**config.mk**
```make
export PLATFORM = ihp-sg13g2
export DESIGN_NAME = alu_res_buffer
export DESIGN_NICKNAME = d
export VERILOG_FILES = /design/src/rtl/alu_pkg.sv /design/src/rtl/alu_flag_gen.sv /design/src/rtl/alu_res_buffer.sv
export SDC_FILE = /design/constraint.sdc
export NUM_CORES = 1
export LEC_CHECK = 0
export BUFFER_PORTS_ARGS = -buffer_cell sg13g2_buf_2
export CAP_MARGIN = 20
export CORE_MARGIN = 20
export CORE_UTILIZATION = 40
export DETAILED_ROUTE_END_ITERATION = 12
export SLEW_MARGIN = 20
export SYNTH_ARGS = -nofsm -noshare
export SYNTH_HDL_FRONTEND = slang
export SYNTH_SLANG_ARGS = --single-unit
```
**constraint.sdc**
```tcl
create_clock -name clk -period 1.18 [get_ports clk]
set_clock_uncertainty 0.2 [all_clocks]
set_input_delay 0.118 -clock clk [delete_from_list [all_inputs] [get_ports clk]]
set_output_delay 0.118 -clock clk [all_outputs]
set_load 0.02 [all_outputs]
```
**src/rtl/alu_pkg.sv**
```systemverilog
// Shared types and constants for the ALU result path.
// Used by the result buffer and the flag generator.
package alu_pkg;
  localparam int ALU_W = 32;

  typedef logic [2:0] op_t;

  typedef struct packed {
    logic [ALU_W:0] res;
    op_t            op;
    logic           z;
    logic           c;
    logic           n;
  } alu_entry_t;

  localparam op_t OP_SEL0 = 3'b000;
  localparam op_t OP_SEL1 = 3'b001;
  localparam op_t OP_SEL2 = 3'b010;
  localparam op_t OP_SEL3 = 3'b011;
  localparam op_t OP_SEL4 = 3'b100;
  localparam op_t OP_SEL5 = 3'b101;
  localparam op_t OP_SEL6 = 3'b110;
  localparam op_t OP_SEL7 = 3'b111;
endpackage

```
**src/rtl/alu_flag_gen.sv**
```systemverilog
// Combinational status flags from a carry-extended ALU result.
// Zero looks only at the data bits; the carry bit is excluded.
module alu_flag_gen
  import alu_pkg::*;
#(
  parameter int DATA_W = ALU_W
) (
  input  logic [DATA_W:0] i_res,
  output logic            o_z,
  output logic            o_c,
  output logic            o_n
);
  assign o_z = (i_res[DATA_W-1:0] == '0);
  assign o_c = i_res[DATA_W];
  assign o_n = i_res[DATA_W-1];
endmodule

```
**src/rtl/alu_res_buffer.sv**
```systemverilog
// ALU result FIFO with flags and valid/ready output handshake.
// Optional push/carry statistics counters under ALU_RES_STATS_EN.
module alu_res_buffer
  import alu_pkg::*;
#(
  parameter int DATA_W = ALU_W,
  parameter int DEPTH  = 4
) (
  input  logic                     clk,
  input  logic                     rst,
  input  logic                     in_valid,
  output logic                     in_ready,
  input  logic [DATA_W:0]          res,
  input  logic                     s2,
  input  logic                     s1,
  input  logic                     s0,
  output logic                     out_valid,
  input  logic                     out_ready,
  output logic [DATA_W:0]          out_res,
  output logic [2:0]               out_op,
  output logic                     out_z,
  output logic                     out_c,
  output logic                     out_n,
  output logic [$clog2(DEPTH):0]   count
`ifdef ALU_RES_STATS_EN
  ,
  output logic [15:0]              carry_cnt,
  output logic [15:0]              push_cnt
`endif
);
  localparam int PTR_W = $clog2(DEPTH);
  localparam int CNT_W = PTR_W + 1;

  typedef struct packed {
    logic [DATA_W:0] res;
    op_t             op;
    logic            z;
    logic            c;
    logic            n;
  } entry_t;

  entry_t           r_mem [DEPTH];
  logic [PTR_W-1:0] r_wr_ptr;
  logic [PTR_W-1:0] r_rd_ptr;
  logic [CNT_W-1:0] r_count;

  logic            w_push;
  logic            w_pop;
  logic [DATA_W:0] w_res;
  logic            w_z;
  logic            w_c;
  logic            w_n;
  entry_t          w_head;

  assign in_ready  = (r_count != CNT_W'(DEPTH));
  assign out_valid = (r_count != '0);
  assign w_push    = in_valid & in_ready;
  assign w_pop     = out_valid & out_ready;

  // Idle-cycle X on res must never reach the flag logic.
  assign w_res = in_valid ? res : '0;

  alu_flag_gen #(.DATA_W(DATA_W)) u_flag_gen (
    .i_res (w_res),
    .o_z   (w_z),
    .o_c   (w_c),
    .o_n   (w_n)
  );

  always_ff @(posedge clk) begin
    if (rst) begin
      r_wr_ptr <= '0;
      r_rd_ptr <= '0;
      r_count  <= '0;
    end else begin
      if (w_push) r_wr_ptr <= r_wr_ptr + PTR_W'(1);
      if (w_pop)  r_rd_ptr <= r_rd_ptr + PTR_W'(1);
      case ({w_push, w_pop})
        2'b10:   r_count <= r_count + CNT_W'(1);
        2'b01:   r_count <= r_count - CNT_W'(1);
        default: r_count <= r_count;
      endcase
    end
  end

  // Storage is never cleared; occupancy alone decides what is visible.
  always_ff @(posedge clk) begin
    if (w_push && !rst) begin
      r_mem[r_wr_ptr] <= '{res: w_res, op: {s2, s1, s0}, z: w_z, c: w_c, n: w_n};
    end
  end

  assign w_head  = r_mem[r_rd_ptr];
  assign out_res = out_valid ? w_head.res : '0;
  assign out_op  = out_valid ? w_head.op  : '0;
  assign out_z   = out_valid & w_head.z;
  assign out_c   = out_valid & w_head.c;
  assign out_n   = out_valid & w_head.n;
  assign count   = r_count;

`ifdef ALU_RES_STATS_EN
  logic [15:0] r_carry_cnt;
  logic [15:0] r_push_cnt;

  always_ff @(posedge clk) begin
    if (rst) begin
      r_carry_cnt <= '0;
      r_push_cnt  <= '0;
    end else if (w_push) begin
      r_push_cnt <= r_push_cnt + 16'd1;
      if (w_c && (r_carry_cnt != 16'hFFFF)) r_carry_cnt <= r_carry_cnt + 16'd1;
    end
  end

  assign carry_cnt = r_carry_cnt;
  assign push_cnt  = r_push_cnt;
`endif
endmodule

```
**ihp-sg13g2_excerpts/config.mk**
```make
# Excerpt of ihp-sg13g2/config.mk
# A value set with ?= is a default, which the design's own settings replace.
export DONT_USE_CELLS += \
sg13g2_lgcp_1 \
sg13g2_sighold \
sg13g2_slgcp_1 \
sg13g2_dfrbp_2
export IO_PLACER_V ?= Metal2
export IO_PLACER_H ?= Metal3
export CORE_MARGIN ?= 17.5
export PLACE_DENSITY ?= 0.65
export MIN_ROUTING_LAYER    ?= Metal2
export MAX_ROUTING_LAYER    ?= Metal5
```
**ihp-sg13g2_excerpts/tech.lef**
```lef
# Excerpt of ihp-sg13g2/lef/sg13g2_tech.lef
LAYER Metal2
  TYPE ROUTING ;
  DIRECTION VERTICAL ;
  PITCH 0.48 ;
  WIDTH 0.20 ;
END Metal2
LAYER Metal3
  TYPE ROUTING ;
  DIRECTION HORIZONTAL ;
  PITCH 0.42 ;
  WIDTH 0.20 ;
END Metal3
LAYER Metal4
  TYPE ROUTING ;
  DIRECTION VERTICAL ;
  PITCH 0.48 ;
  WIDTH 0.20 ;
END Metal4
LAYER Metal5
  TYPE ROUTING ;
  DIRECTION HORIZONTAL ;
  PITCH 0.42 ;
  WIDTH 0.20 ;
END Metal5
# Excerpt of ihp-sg13g2/lef/sg13g2_stdcell.lef
SITE CoreSite
  CLASS CORE ;
  SIZE 0.48 BY 3.78 ;
END CoreSite
```
**ihp-sg13g2_excerpts/setRC.tcl**
```tcl
# Excerpt of ihp-sg13g2/setRC.tcl
# kohm/um and pF/um, for estimates until the routed wires are extracted.
set_layer_rc -layer Metal2 -resistance 2.53519E-03 -capacitance 1.69121E-04
set_layer_rc -layer Metal3 -resistance 1.54329E-03 -capacitance 1.82832E-04
set_layer_rc -layer Metal4 -resistance 6.31424E-04 -capacitance 1.66454E-04
set_layer_rc -layer Metal5 -resistance 6.84051E-04 -capacitance 8.57431E-05
set_wire_rc -signal -resistance 2.07259E-03 -capacitance 1.73072E-04
set_wire_rc -clock -resistance 2.48603E-03 -capacitance 1.44812E-04
```
**ihp-sg13g2_excerpts/cells.lib**
```liberty
/* An excerpt, not the whole library; the values are those that the flow read. Cells: for some kinds
   of gate, the type with the most total area after synthesis of run 1. It also covers part of the
   worst setup path after layout of run 1. Some of that path's arcs have their delay table, with
   only the index points near the path's slews and loads. Where several tables fit an arc's edges,
   the slowest sets its delay; tables that set no delay on this path are left out. Other cells,
   attributes and tables are omitted. */
/* ihp-sg13g2/lib/sg13g2_stdcell_typ_1p20V_25C.lib */
library (sg13g2_stdcell_typ_1p20V_25C) {
  delay_model : table_lookup;
  capacitive_load_unit (1,pf);
  leakage_power_unit : "1pW";
  time_unit : "1ns";
  voltage_unit : "1V";
  input_threshold_pct_fall : 50;
  input_threshold_pct_rise : 50;
  nom_temperature : 25;
  nom_voltage : 1.2;
  output_threshold_pct_fall : 50;
  output_threshold_pct_rise : 50;
  slew_lower_threshold_pct_fall : 20;
  slew_lower_threshold_pct_rise : 20;
  slew_upper_threshold_pct_fall : 80;
  slew_upper_threshold_pct_rise : 80;
  operating_conditions (sg13g2_stdcell_typ_1p20V_25C) {
    process : 1;
    temperature : 25;
    voltage : 1.2;
  }
  lu_table_template (TIMING_DELAY_7x7ds1) {
    variable_1 : input_net_transition;
    variable_2 : total_output_net_capacitance;
  }
  cell (sg13g2_and2_1) {
    area : 9.072;
    cell_leakage_power : 137.61;
    pin (X) {
      direction : "output";
      function : "(A*B)";
      timing () {
        related_pin : "B";
        timing_sense : positive_unate;
        timing_type : combinational;
        cell_fall (TIMING_DELAY_7x7ds1) {
          index_1 ("0.0186, 0.0966");
          index_2 ("0.001, 0.0234");
          values ( \
            "0.0614448, 0.117965", \
            "0.0973659, 0.155017" \
          );
        }
      }
    }
    pin (A) {
      direction : "input";
      capacitance : 0.00254256;
    }
    pin (B) {
      direction : "input";
      capacitance : 0.00253612;
    }
  }
  cell (sg13g2_buf_16) {
    area : 45.36;
    pin (X) {
      direction : "output";
      function : "A";
      timing () {
        related_pin : "A";
        timing_sense : positive_unate;
        timing_type : combinational;
        cell_rise (TIMING_DELAY_7x7ds1) {
          index_1 ("0.0186, 0.0966");
          index_2 ("0.001, 0.3744");
          values ( \
            "0.0559696, 0.129942", \
            "0.09361, 0.168776" \
          );
        }
      }
    }
    pin (A) {
      direction : "input";
      capacitance : 0.0170499;
    }
  }
  cell (sg13g2_buf_2) {
    area : 9.072;
    pin (X) {
      direction : "output";
      function : "A";
      timing () {
        related_pin : "A";
        timing_sense : positive_unate;
        timing_type : combinational;
        cell_fall (TIMING_DELAY_7x7ds1) {
          index_1 ("0.0186, 0.0966, 0.174");
          index_2 ("0.001, 0.0468");
          values ( \
            "0.0610477, 0.122568", \
            "0.0973287, 0.160149", \
            "0.121182, 0.185907" \
          );
        }
      }
    }
    pin (A) {
      direction : "input";
      capacitance : 0.00261926;
    }
  }
  cell (sg13g2_buf_8) {
    area : 23.5872;
    pin (X) {
      direction : "output";
      function : "A";
      timing () {
        related_pin : "A";
        timing_sense : positive_unate;
        timing_type : combinational;
        cell_rise (TIMING_DELAY_7x7ds1) {
          index_1 ("0.0186, 0.0966");
          index_2 ("0.001, 0.1872");
          values ( \
            "0.0558704, 0.128711", \
            "0.0936785, 0.167695" \
          );
        }
      }
    }
    pin (A) {
      direction : "input";
      capacitance : 0.00856578;
    }
  }
  cell (sg13g2_dfrbpq_1) {
    area : 48.9888;
    cell_leakage_power : 510.516;
    pin (Q) {
      direction : "output";
      function : "IQ";
    }
    pin (CLK) {
      direction : "input";
      capacitance : 0.00276968;
    }
    pin (D) {
      direction : "input";
      capacitance : 0.00141962;
    }
    pin (RESET_B) {
      direction : "input";
      capacitance : 0.00508666;
    }
    ff (IQ,IQN) {
      clear : "RESET_B'";
      clocked_on : "CLK";
      next_state : "D";
    }
  }
  cell (sg13g2_dfrbpq_2) {
    area : 50.8032;
    pin (Q) {
      direction : "output";
      function : "IQ";
      timing () {
        related_pin : "CLK";
        timing_sense : non_unate;
        timing_type : rising_edge;
        cell_rise (TIMING_DELAY_7x7ds1) {
          index_1 ("0.0186, 0.0966, 0.174");
          index_2 ("0.001, 0.0468");
          values ( \
            "0.167479, 0.239245", \
            "0.205028, 0.276785", \
            "0.230715, 0.302456" \
          );
        }
      }
    }
    pin (CLK) {
      direction : "input";
      capacitance : 0.00277906;
    }
    pin (D) {
      direction : "input";
      capacitance : 0.00142328;
    }
    pin (RESET_B) {
      direction : "input";
      capacitance : 0.00513072;
    }
    ff (IQ,IQN) {
      clear : "RESET_B'";
      clocked_on : "CLK";
      next_state : "D";
    }
  }
  cell (sg13g2_mux2_1) {
    area : 18.144;
    cell_leakage_power : 246.339;
    pin (X) {
      direction : "output";
      function : "(!S*A0)+(S*A1)";
    }
    pin (A0) {
      direction : "input";
      capacitance : 0.00278055;
    }
    pin (A1) {
      direction : "input";
      capacitance : 0.00288461;
    }
    pin (S) {
      direction : "input";
      capacitance : 0.00505031;
    }
  }
  cell (sg13g2_mux4_1) {
    area : 38.1024;
    pin (X) {
      direction : "output";
      function : "(A0*(!S0*!S1))+(A1*(S0*!S1))+(A2*(!S0*S1))+(A3*(S0*S1))";
      timing () {
        related_pin : "S0";
        timing_sense : negative_unate;
        timing_type : combinational;
        when : "(A2 * !A3 * S1)";
        cell_fall (TIMING_DELAY_7x7ds1) {
          index_1 ("0.0186, 0.0966");
          index_2 ("0.001, 0.0234");
          values ( \
            "0.194835, 0.275779", \
            "0.234428, 0.315231" \
          );
        }
      }
    }
    pin (A0) {
      direction : "input";
      capacitance : 0.0027824;
    }
    pin (A1) {
      direction : "input";
      capacitance : 0.00275974;
    }
    pin (A2) {
      direction : "input";
      capacitance : 0.00278105;
    }
    pin (A3) {
      direction : "input";
      capacitance : 0.00284281;
    }
    pin (S0) {
      direction : "input";
      capacitance : 0.00824878;
    }
    pin (S1) {
      direction : "input";
      capacitance : 0.00501805;
    }
  }
}
```
; Yosys cells after proc, flatten, opt, wreduce, memory -nomap -nowiden
; Memory sizes are Yosys's and may differ from the RTL's. A register that Yosys moved wholly into a read port is not among the register bits.
; Cells that the tools add are included.
[word_totals]
ff_bits = 7
ramBits = 156
in_bits = 40
out_inout_bits = 44
wordCells = 29
memories = 1
[mem_list]
columns = memory, depth, width, read_ports, rd_clocked_by_memory_dff, wr, line
row1 = r_mem, 4, 39, 1, 1, 1, alu_res_buffer.sv:42  ; entry_t r_mem [DEPTH];
[classes]
n_addsub = 4
eq_ne = 3
muxes = 8
bitwise = 5
reduce_logical = 5
[op_table]
columns = cell, n
row1 = two-way mux 33 bit, 2
row2 = zero test 32 bit, 1
row3 = case mux 3 bit (2 select lines), 1
row4 = AND 1 bit, 5
row5 = "adder 2 x 1 -> 2 bit, second input constant", 2
row6 = two-way mux 2 bit, 2
row7 = "adder 3 x 1 -> 3 bit, second input constant", 1
row8 = two-way mux 3 bit, 1
row9 = "inequality test 3 bit, second input constant", 1
row10 = nonzero test 3 bit, 1
row11 = "subtractor 3 x 1 -> 3 bit, second input constant", 1
row12 = "== test 2 x 1 -> 1 bit, second input constant", 1
row13 = "== test 2 bit, second input constant", 1
row14 = two-way mux 1 bit, 2
row15 = nonzero test 2 bit, 1
row16 = logical AND 1 bit, 1
row17 = zero test 1 bit, 1

; Logic depth before layout (Yosys ltp)
; Gate-level depths: netlist of run 1.
[depth]
word_depth = 5
mapped_depth = 7
ltp_nobuf = 4

; Hierarchy
; A second synthesis of run 1 with hierarchy kept.
[unflattened]
hier_cells = 565
hier_area_um2 = 14457.1
[modules_own_cells]
columns = module, instances, cells_per_inst, area_per_inst_um2, seq_area_each_um2
row1 = alu_res_buffer, 1, 552, 14250.3, 8083.2
row2 = alu_flag_gen, 1, 13, 206.8, 0.0

; Worst setup path after synthesis of run 1
; Ideal clock, no wire load.
[synth_timing]
path_type = reg2reg
startpoint = reg r_count[0], in the netlist count[0]
endpoint = mem r_mem[2][10] in the netlist's numbering
setup_time_ns = 0.122
arrival_ns = 1.063
required_ns = 0.858
path_slack_ns = -0.205
stages_incl_launch_ff = 8
path_buffers = 3
period_less_slack_ns = 1.385
cell_sequence = dfrbpq_1 > buf_16 > nor2_2 > a21o_1 > nor4_2 > buf_8 > buf_8 > mux2_1
[synth_via]
elab_chain_len = 5
[synth_rtl]
columns = item, line
row1 = start: declaration, alu_res_buffer.sv:45  ; logic [CNT_W-1:0] r_count;
row2 = start signal: assignment, alu_res_buffer.sv:79  ; 2'b10: r_count <= r_count + CNT_W'(1);
row3 = start signal: assignment, alu_res_buffer.sv:80  ; 2'b01: r_count <= r_count - CNT_W'(1);
row4 = start signal: assignment, alu_res_buffer.sv:81  ; default: r_count <= r_count;
row5 = inequality test 3 bit, alu_res_buffer.sv:55  ; assign in_ready = (r_count != CNT_W'(DEPTH));
row6 = AND 1 bit, alu_res_buffer.sv:57  ; assign w_push = in_valid & in_ready;
row7 = logical AND 1 bit, alu_res_buffer.sv:88  ; if (w_push && !rst) begin
row8 = two-way mux 1 bit, alu_res_buffer.sv:88
row9 = two-way mux 1 bit (not written as such), alu_res_buffer.sv:89  ; r_mem[r_wr_ptr] <= '{res: w_res, op: {s2, s1, s0}, z: w_z, c: w_c, n: w_n};
row10 = end: declaration, alu_res_buffer.sv:42
; Every way passes these cells.

; Cells and area after synthesis of run 1, for the excerpt's cell types
[synth_cells_by_type]
columns = cell_type, n, total_area_um2
row1 = dfrbpq_1, 157, 7691.2
row2 = mux2_1, 149, 2703.5
row3 = mux4_1, 37, 1409.8
row4 = and2_1, 70, 635.0
row5 = buf_16, 7, 317.5
row6 = buf_8, 11, 259.5
row7 = buf_2, 8, 72.6
row8 = other types (22), 65, 633.2
row9 = total, 504, 13722.3

; Worst setup path after layout of run 1, arc by arc
; Extracted parasitics: loads include the wires, and delays are computed at the effective capacitance, not at the whole load.
[layout_launch]
path_type = reg2out
launch_clock_arrival_ns = 0.3646
[layout_path_arcs]
columns = cell_type, pins, edge_in_out, wire_delay_in_ns, input_slew_ns, fanout, load_pF, arc_delay_ns
row1 = dfrbpq_2, CLK to Q, rise to rise, 0.0000, 0.0251, 2, 0.0307, 0.2168
row2 = buf_8, A to X, rise to rise, 0.0004, 0.0733, 4, 0.0784, 0.1120
row3 = buf_16, A to X, rise to rise, 0.0011, 0.0523, 8, 0.1047, 0.0913
row4 = mux4_1, S0 to X, rise to fall, 0.0034, 0.0400, 1, 0.0121, 0.2458
row5 = and2_1, B to X, fall to fall, 0.0003, 0.0656, 1, 0.0056, 0.0947
row6 = buf_2, A to X, fall to fall, 0.0000, 0.0287, 1, 0.0234, 0.0956
[layout_capture]
arrival_ns = 1.2265
required_ns = 0.8620
path_slack_ns = -0.3645

==> run metrics, run 1 <==
status finished with violations; failing checks hold timing, fanout limit, setup timing; kind of critical path reg -> out; sequential power share between 50% and 60%; row cnt 48; tap cells 0; IO Count 84; most common library cell in the layout ignoring fill and taps tiehi; Metal2 Resource Use GR 18.6%; critical path endpoint category primary output; crit-path max cell delay between 200 and 300 ps; Net Sw Frac 17.4%; TritonCTS Buffers between 40 and 50; vias per inst ~5.5; Yosys top cell area share approximately 56%; clock share of power 33.6%; Die Span Y between 200 and 250 µm; Layout area overhead 48.6%; CTS tree built; Synth area leaders dfrbpq_1, mux2_1, mux4_1; gr busiest metal Metal2; Yosys cell types 29; Fmax ~650 MHz; syn avg cell area ~27 µm²; Max IR drop VDD around 9300 µV; largest net degree at the start of global routing 17; most frequent cells in the layout tiehi, dfrbpq_1, mux2_1, buf_8, buf_2; Util after Layout between 60 and 70%; CTS H-tree depth 5; WP data required roughly 860 ps; Final Total Pwr 0.0174 W; Setup-failing EPs final around 190; reg-to-reg startpoint count[1]; Hold Vio Cnt, Final 4; GRT Overall Usage under 10%; Metal3 GRT Util between 10 and 15%; slew margin rel. approximately nine tenths; drt first pass iters 4; Post-Synthesis Cells between 500 and 600; Max Slew Vio Count 0; clk sinks 157; Residual DRC 0; die width approximately 230 µm; critical path data arrival time ~1200 ps; GPL Wtd Cong about 0.5; hold wc startpoint res[10]; post-synthesis sequential area ratio 56.0%; Final nets between 900 and 1000; startpoint types register; Post-Syn Area about 0.014 mm²; port bufs 83; P_sw 0.00302 W; Clock Latency Late Sink about 370 ps; share of layout cells above drive strength 1 around 26%; via count 5061; final cell count without fillers between 900 and 1000; diode count 0; Initial Util 40.9%; Final period util 131%; number of global-route vias before repair about 5700; total internal power roughly 0.014 W; P_leak between 1000 and 1500 nW; first-pass GRT wire length 41600 µm; CP Cell Sequence buf_8 > buf_16 > mux4_1 > and2_1 > buf_2; cell taking the most area after synthesis dfrbpq_1; number of max-cap violations 0; grt total ovfl 0; final setup TNS -38990 ps; initial antenna violation count 0; clk slew on worst S/H paths roughly 30 ps; drt wl/cell between 20 and 30 µm; Post-Route WL ~28000 µm; Yosys warning count 1; max-fanout violation count 1; CP max stage cell mux4_1; clock root buffer buf_8; RSZ-0062 raised after global routing yes; worst setup margin -365 ps; post-detail-place hpwl between 15000 and 20000 µm; Pwr per Cell Area between 800 and 900 mW/mm²; Slew @ Worst Pin approximately 250 ps; 1st-iter DRT viols 155; Core Box Area ~0.034 mm²; Critical Path Fanout Max 8; ANT nets after route 0; Worst Hold Slack -19.2 ps; GRT Metal4 Usage 0%; Yosys reg bits approximately 160; Final min period 1540 ps; Hold Crit Class in -> reg; die area roughly 0.051 mm²; Max clock buf depth 3; combinational power share around 15%; Post-CTS Hold Buffers 40; Inst Count DP 812
==> logic make-up after synthesis <==
kind of cell	after synthesis	share of synthesized area [%]
and+or+nand+nor	102	7.05
buffers and inverters	45	5.73
AOI/OAI and AO/OA	9	0.727
other	1	0.0529
muxes	186	30.0
xor gates and xnor gates	4	0.423
DFF	157	56.0
==> path summary, 6_finish.rpt <==
check	depth (start not counted)	to	slack, ps
max	5	out_res[10]	-360
min reg2reg	1	r_mem[1][26]	110
min	6	r_mem[3][2]	-20
max reg2reg	8	r_mem[2][5]	-200
==> through the flow <==
| step | area, µm² | setup WS (ps) |
|---|---|---|
| final | 20400 | -365 |
| after global routing | 20400 | -432 |
| after CTS | 20000 | -386 |
| after detailed placement | 16400 | -228 |
| after global placement | 16400 | -228 |
| after floorplan | 15000 | -137 |
==> worst max-delay path: cells and delay by family (launching register included) <==
family	cells	cell delay (ps)
AND/OR/NAND/NOR	1	90
multiplexers	1	250
flip-flops	1	220
buffers and inverters	3	300
==> state kept, by name, indices dropped and copies added (netlist names), named ones only <==
register / flops
r_mem: 148
r_rd_ptr: 2
r_wr_ptr: 2
count: 3
==> power groups by stage <==
stage	clock network (W)	logic (W)	registers [W]
2_1_floorplan	0	0.00151	0.00888
3_3_place_gp	0	0.00201	0.00896
3_5_place_dp	0	0.00205	0.00902
4_1_cts	0.00589	0.00248	0.00897
5_1_grt	0.00615	0.00274	0.00904
6_report	0.00584	0.00258	0.00897
==> metal layers <==
layer	wire [µm]	vias to the layer above	share of wire [%]
Metal5	11	-	0.040
Metal4	278	4	1.0
Metal3	11700	47	42
Metal2	15700	2321	57
Metal1	-	2689	-
==> synthesized netlist by cell type <==
cell and instances:
a21o_1 2, a21oi_1 2, a21oi_2 1, a221oi_1 1, and2_1 70, buf_1 11
buf_16 7, buf_2 8, buf_4 1, buf_8 11, dfrbpq_1 157, inv_1 5
inv_2 2, mux2_1 149, mux4_1 37, nand2_1 3, nand3_1 3, nand3b_1 2
nand4_1 4, nor2_1 7, nor2_2 1, nor3_1 1, nor4_1 8, nor4_2 2
o21ai_1 3, or3_1 1, tiehi 1, xnor2_1 1, xor2_1 3
==> layout make-up <==
class	instances	area, µm²
multi-input cells	301	5270
tie cells	157	1140
inverters	7	41.7
fillers	1533	13100
clock buffers	50	1510
repair buffers	252	4700
clock inverters	3	16.3
flip-flops and latches	157	7700
==> what timing repair did <==
item | 4_1_cts | 5_1_grt
pin swaps | 3 | 5
setup buffers | 14 | 9
setup endpoints to repair | 192 | 194
cloned | 0 | 0
gates resized for setup | 100 | 29
endpoints found under the hold margin | 154 | 3
(Power assumes the default switching activity.)
==> inputs of run 2 (changes only) <==
Settings changed: CELL_PAD_IN_SITES_DETAIL_PLACEMENT set to 1, CELL_PAD_IN_SITES_GLOBAL_PLACEMENT set to 1, CTS_CLUSTER_DIAMETER set to 50, PLACE_DENSITY_LB_ADDON set to 0.1.
==> run metrics, run 2 (same netlist as run 1, synthesis figures left out) <==
status finished with violations; failing checks hold timing, fanout limit, setup timing; worst setup margin -385 ps (-20.3 ps); clock root buffer buf_8; r2r endpoint r_mem[2][19]; TritonCTS Buffers 49 (unchanged); Slew @ Worst Pin 233 ps (-20.6 ps); largest net degree at the start of global routing 17 (unchanged); initial antenna violation count 0 (unchanged); kind of critical path reg -> out; Util after Layout 59.1% (-1.7 points); share of layout cells above drive strength 1 25.8% (-0.12 points); GRT Overall Usage 7.45% (+0.20 points); Max Slew Vio Count 0 (unchanged); P_sw 0.00298 W (-1.2%); Max IR drop VDD 10700 µV (+16%); grt total ovfl 0 (unchanged); CP Launch Point count[1]; most common library cell in the layout ignoring fill and taps tiehi; number of max-cap violations 0 (unchanged); R2R depth 9 (+1); vias per inst 5.46 (about the same); row cnt 48 (unchanged); Final period util 133% (+1.7 points); Layout area overhead 44.4%; Residual DRC 0 (unchanged); combinational power share 14.7% (about the same); Pwr per Cell Area 874 mW/mm² (+2.5%); critical path data arrival time 1250 ps (+20 ps); sequential power share 51.7% (about the same); CTS tree built; CTS H-tree depth 5 (unchanged); total internal power 0.0143 W (-0.21%); post-detail-place hpwl 20500 µm (+4.8%); via count 4982 (-1.6%); most frequent cells in the layout tiehi, dfrbpq_1, mux2_1, buf_8, buf_2; Post-Route WL 27900 µm (+0.78%); Core Box Area 0.0335 mm² (unchanged); final cell count without fillers 912 (-1.6%); ANT nets after route 0 (unchanged); tap cells 0 (unchanged); Die Span Y 225 µm (unchanged); Initial Util 40.9% (unchanged); Largest register FFs 148 (unchanged); Fmax 639 MHz (-1.3%); Hold Vio Cnt, Final 2 (-2); CP endpoint out_c; P_leak 983 nW (-6.2%); number of global-route vias before repair 5868 (+3.5%); Filler Cell Count 1873 (+22%); port bufs 83 (unchanged); clk slew on worst S/H paths 30 ps (about the same); Post-CTS Hold Buffers 39 (-2.5%); WP data required 860 ps (about the same); die area 0.0507 mm² (unchanged); RSZ-0062 raised after global routing yes; Final min period 1560 ps (+20.3 ps); IO Count 84 (unchanged); Largest Register r_mem; Final nets 950 (-1.6%); Hold Crit Class in -> reg; critical path endpoint category primary output; first-pass GRT wire length 43100 µm (+3.8%); reg-to-reg startpoint count[1]; diode count 0 (unchanged); Clock Latency Late Sink 370 ps (about the same); Net Sw Frac 17.2% (-0.14 points); drt wl/cell 30.6 µm (+2.4%); die width 225 µm (unchanged); Final Total Pwr 0.0173 W (-0.38%); Critical Path Fanout Max 8 (unchanged); FF-to-FF setup slack -270 ps (-70 ps); Setup-failing EPs final 195 (+1.6%); GPL Wtd Cong 0.506 (-1.5%); startpoint types register; clk sinks 157 (unchanged); Max clock buf depth 3 (unchanged); 1st-iter DRT viols 174 (+12%); drt first pass iters 4 (unchanged); slew margin rel. 90.7% (+0.82 points); Inst Count DP 803 (-1.1%); Worst Hold Slack -74.3 ps (-55.2 ps); pre-CTS setup slack -246 ps (-17.4 ps); max-fanout violation count 1 (unchanged); clock share of power 33.6% (about the same)
[run 2: cell count changes in the layout (fill, tap and decap cells not counted), sizes merged]
cell and delta:
dlygate4sd3 -1, buf -14
[run 2: what timing repair did]
item / in CTS / in global routing
gates resized for setup: 70 / 48
endpoints found under the setup margin: 191 / 198
pin swaps: 6 / 3
endpoints found under the hold margin: 157 / 2
setup buffers: 7 / 11
[run 2: power groups by stage]
stage	sequential [W]	clock [W]	combinational, W
finish	0.00896	0.00582	0.00254
CTS	0.00897	0.00590	0.00235
detailed placement	0.00902	0	0.00201
global route	0.00903	0.00615	0.00272
global placement	0.00897	0	0.00198
floorplan	0.00888	0	0.00151
[run 2: critical path, cell delays in order, from the launching register on]
cell      delay, ps
dfrbpq_2        190
buf_8            80
or3_2           240
buf_16          120
buf_8            70
and2_2          100
buf_8            80
[run 2: layout make-up]
type                            instances  area (µm²)  area share, %
Clock buffer                           50        1510           7.63
Clock inverter                          3        16.3         0.0824
Inverter                                7        41.7          0.211
Multi-Input combinational cell        301        5290           26.7
Sequential cell                       157        7700           38.8
Tie cell                              157        1140           5.75
Timing Repair Buffer                  237        4120           20.8
[run 2: through the flow]
stage	instance area [µm²]	TNS (ps)
after global routing	19800	-59380
after CTS	19200	-47010
after floorplan	15000	-13490
final	19800	-43930
after global placement	16200	-13900
after detailed placement	16200	-15270
[run 2: worst min path at each step]
stage                     start     endpoint  slack [ps]  cells past startpoint
global placement    r_wr_ptr[1]  r_wr_ptr[1]         100                      2
CTS                    in_valid  r_wr_ptr[0]        -100                      6
detailed placement  r_wr_ptr[1]  r_wr_ptr[1]         110                      2
finish                 in_valid  r_wr_ptr[0]         -70                      6
global route           in_valid  r_wr_ptr[1]         -70                      6
floorplan                    s0  r_mem[2][3]          50                      1
[run 2: layer usage]
metal / share of wire [%] / wire length, µm / up-vias / GRT usage (%)
Metal1: - / - / 2664 / -
Metal2: 56 / 15500 / 2282 / 18.7
Metal3: 44 / 12300 / 36 / 11.9
Metal4: 0.51 / 142 / 0 / 0
Metal5: 0 / 0 / - / 0
==> inputs of run 3 (changes only) <==
Settings changed: ABC_AREA set to 1, CTS_CLUSTER_DIAMETER 50 to not set.
==> run metrics, run 3 <==
critical path data arrival time 1290 ps (+40 ps); Main synth FF type dfrbpq_1; number of global-route vias before repair 8089 (+38%); syn avg cell area 16.1 µm² (-41%); drt wl/cell 31.5 µm (+2.9%); Max clock buf depth 3 (unchanged); Die Span Y 231 µm (+2.7%); CTS H-tree depth 5 (unchanged); TritonCTS Buffers 49 (unchanged); Post-Syn Area 0.0146 mm² (+6.6%); Initial Util 41.4% (+0.50 points); Hold Vio Cnt, Final 0 (-2); top-count cell post-synth dfrbpq_1; critical path endpoint category primary output; WP data required 860 ps (about the same); startpoint types register; Max Slew Vio Count 0 (unchanged); Metal2 wire length 25800 µm (+67%); P_sw 0.00740 W (+150%); clock root buffer buf_8; Clock Latency Late Sink 380 ps (about the same); combinational power share 35.2% (+21 points); total internal power 0.0191 W (+33%); die area 0.0535 mm² (+5.4%); clk slew on worst S/H paths 30 ps (about the same); grt total ovfl 0 (unchanged); share of layout cells above drive strength 1 42.9% (+17 points); Worst Hold Slack 31.8 ps (+106 ps); most common library cell in the layout ignoring fill and taps tiehi; Max IR drop VDD 13300 µV (+23%); Slew @ Worst Pin 198 ps (-34.9 ps); ANT nets after route 0 (unchanged); failing checks fanout limit, setup timing; Pwr per Cell Area 1100 mW/mm² (+26%); CP Cell Sequence inv_8 > buf_16 > buf_2 > nand2b_1 > nand3_1 > a21oi_2 > buf_8; Largest register FFs 148 (unchanged); crit-path max cell delay 230 ps (about the same); tap cells 0 (unchanged); first-pass GRT wire length 56800 µm (+32%); routed length on Metal4 1410 µm (+890%); routed wire length on Metal3 16400 µm (+34%); via count 7914 (+59%); Reg area 0.00770 mm² (unchanged); Yosys reg bits 157 (unchanged); clk sinks 157 (unchanged); die width 231 µm (+2.7%); initial antenna violation count 0 (unchanged); Fmax 623 MHz (-2.5%); Final period util 136% (+3.3 points); Yosys warning count 1 (unchanged); Util after Layout 68.5% (+9.4 points); Layout area overhead 65.3%; Final nets 1425 (+50%); status finished with violations; Core Box Area 0.0353 mm² (+5.3%); Final min period 1600 ps (+39.3 ps); Post-Synthesis Cells 906 (+80%); uppermost layer routed Metal5; Post-synth top cells dfrbpq_1, a21oi_1, nor2_1, nand2_1, o21ai_1; Yosys top cell area share 52.6% (-3.4 points); Synth area leaders dfrbpq_1, a21oi_1, o21ai_1; CTS tree built; sequential power share 42.1% (-9.6 points); Largest Register r_mem; GRT Overall Usage 9.07% (+1.6 points); Net Sw Frac 27.9% (+11 points); port bufs 83 (unchanged); cell taking the most area after synthesis dfrbpq_1; slew margin rel. 92.1% (+1.4 points); Critical Path Fanout Max 5 (-3); largest net degree at the start of global routing 17 (unchanged); worst setup margin -424 ps (-39.3 ps); RSZ-0062 raised after global routing yes; post-detail-place hpwl 24900 µm (+21%); vias per inst 5.71 (+4.5%); most frequent cells in the layout tiehi, dfrbpq_1, a21oi_2, buf_8, nor2_2; Post-Route WL 43700 µm (+56%); IO Count 84 (unchanged); Multi-input gate area 0.00665 mm² (+26%); Hold Crit Class in -> reg; Yosys cell types 25 (-14%); CP max stage cell dfrbpq_2; drt first pass iters 4 (unchanged); diode count 0 (unchanged); Residual DRC 0 (unchanged); GPL Wtd Cong 0.506 (unchanged); 1st-iter DRT viols 525 (+200%); P_leak 828 nW (-16%); Filler Cell Count 2055 (+9.7%); number of max-cap violations 0 (unchanged); clock share of power 22.7% (-11 points); max-fanout violation count 1 (unchanged); Setup-failing EPs final 197 (+1.0%); row cnt 49 (+2.1%); kind of critical path reg -> out; post-synthesis sequential area ratio 52.6% (-3.4 points)
run 3: cell count changes after synthesis, sizes merged, moves of 37 or more:
cell	change
mux2	-149
inv	+44
and2	-69
nor2	+116
o21ai	+75
a21oi	+178
nand2	+109
nand3	+43
mux4	-37
nand2b	+74
run 3: final cells by class:
type,count,share of cell area (%)
inverter,51,1.28
clock inverter,3,0.0676
tie,157,4.71
sequential,157,31.8
multi-input combinational,629,27.5
timing repair buffer,340,28.3
clock buffer,50,6.25
run 3: worst max-delay path: cells and delay by family, from the launching register on:
| kind | cells | cell delay [ps] |
|---|---|---|
| compound gates | 1 | 140 |
| buf+inv | 4 | 350 |
| flops | 1 | 230 |
| simple gates | 2 | 180 |
run 3: worst paths after layout:
kind / from / to / slack, ps / depth (start not counted)
setup / recovery: register / out_c / -420 / 7
hold / removal: res[27] / r_mem[0][2] / 30 / 7
setup reg to reg: count[0] / r_mem[0][37] / -340 / 10
hold reg to reg: r_mem[1][22] / r_mem[1][22] / 90 / 2
run 3: cells by family after synthesis:
| group | after synthesis | share of synthesized area [%] |
|---|---|---|
| AO/OA/AOI/OAI | 260 | 17.3 |
| XOR/XNOR | 2 | 0.199 |
| buffers and inverters | 119 | 8.51 |
| flip-flops | 157 | 52.6 |
| other | 1 | 0.0496 |
| AND/OR/NAND/NOR | 367 | 21.3 |
run 3: stage by stage:
stage / instances / power [W] / area [µm²] / worst slack, ps / TNS [ps]
2_1_floorplan: 1062 / 0.0144 / 15800 / -22.3 / -464
3_3_place_gp: 1253 / 0.0169 / 17700 / -278 / -9310
3_5_place_dp: 1253 / 0.0171 / 17700 / -341 / -21580
4_1_cts: 1374 / 0.0248 / 22400 / -401 / -35510
5_1_grt: 1387 / 0.0276 / 24200 / -527 / -67570
6_report: 1387 / 0.0265 / 24200 / -424 / -50910
run 3: routing by layer:
layer,vias to the layer above,track usage [%]
Metal3,185,13.6
Metal1,3913,-
Metal5,-,0
Metal4,2,0
Metal2,3814,23.8
run 3: power groups by stage:
stage	Sequential, W	Combinational [W]	Clock, W
after global routing	0.0113	0.0100	0.00630
final	0.0112	0.00934	0.00602
after CTS	0.0110	0.00784	0.00595
after floorplan	0.0107	0.00368	0
after global placement	0.0109	0.00604	0
after detailed placement	0.0109	0.00619	0
run 3: repair_timing:
item,4_1_cts,5_1_grt
hold buffers,40,0
pin swaps,72,56
setup buffers,29,23
hold endpoints to repair,157,0
endpoints found under the setup margin,191,200
gates cloned,0,0
gates resized for setup,259,195
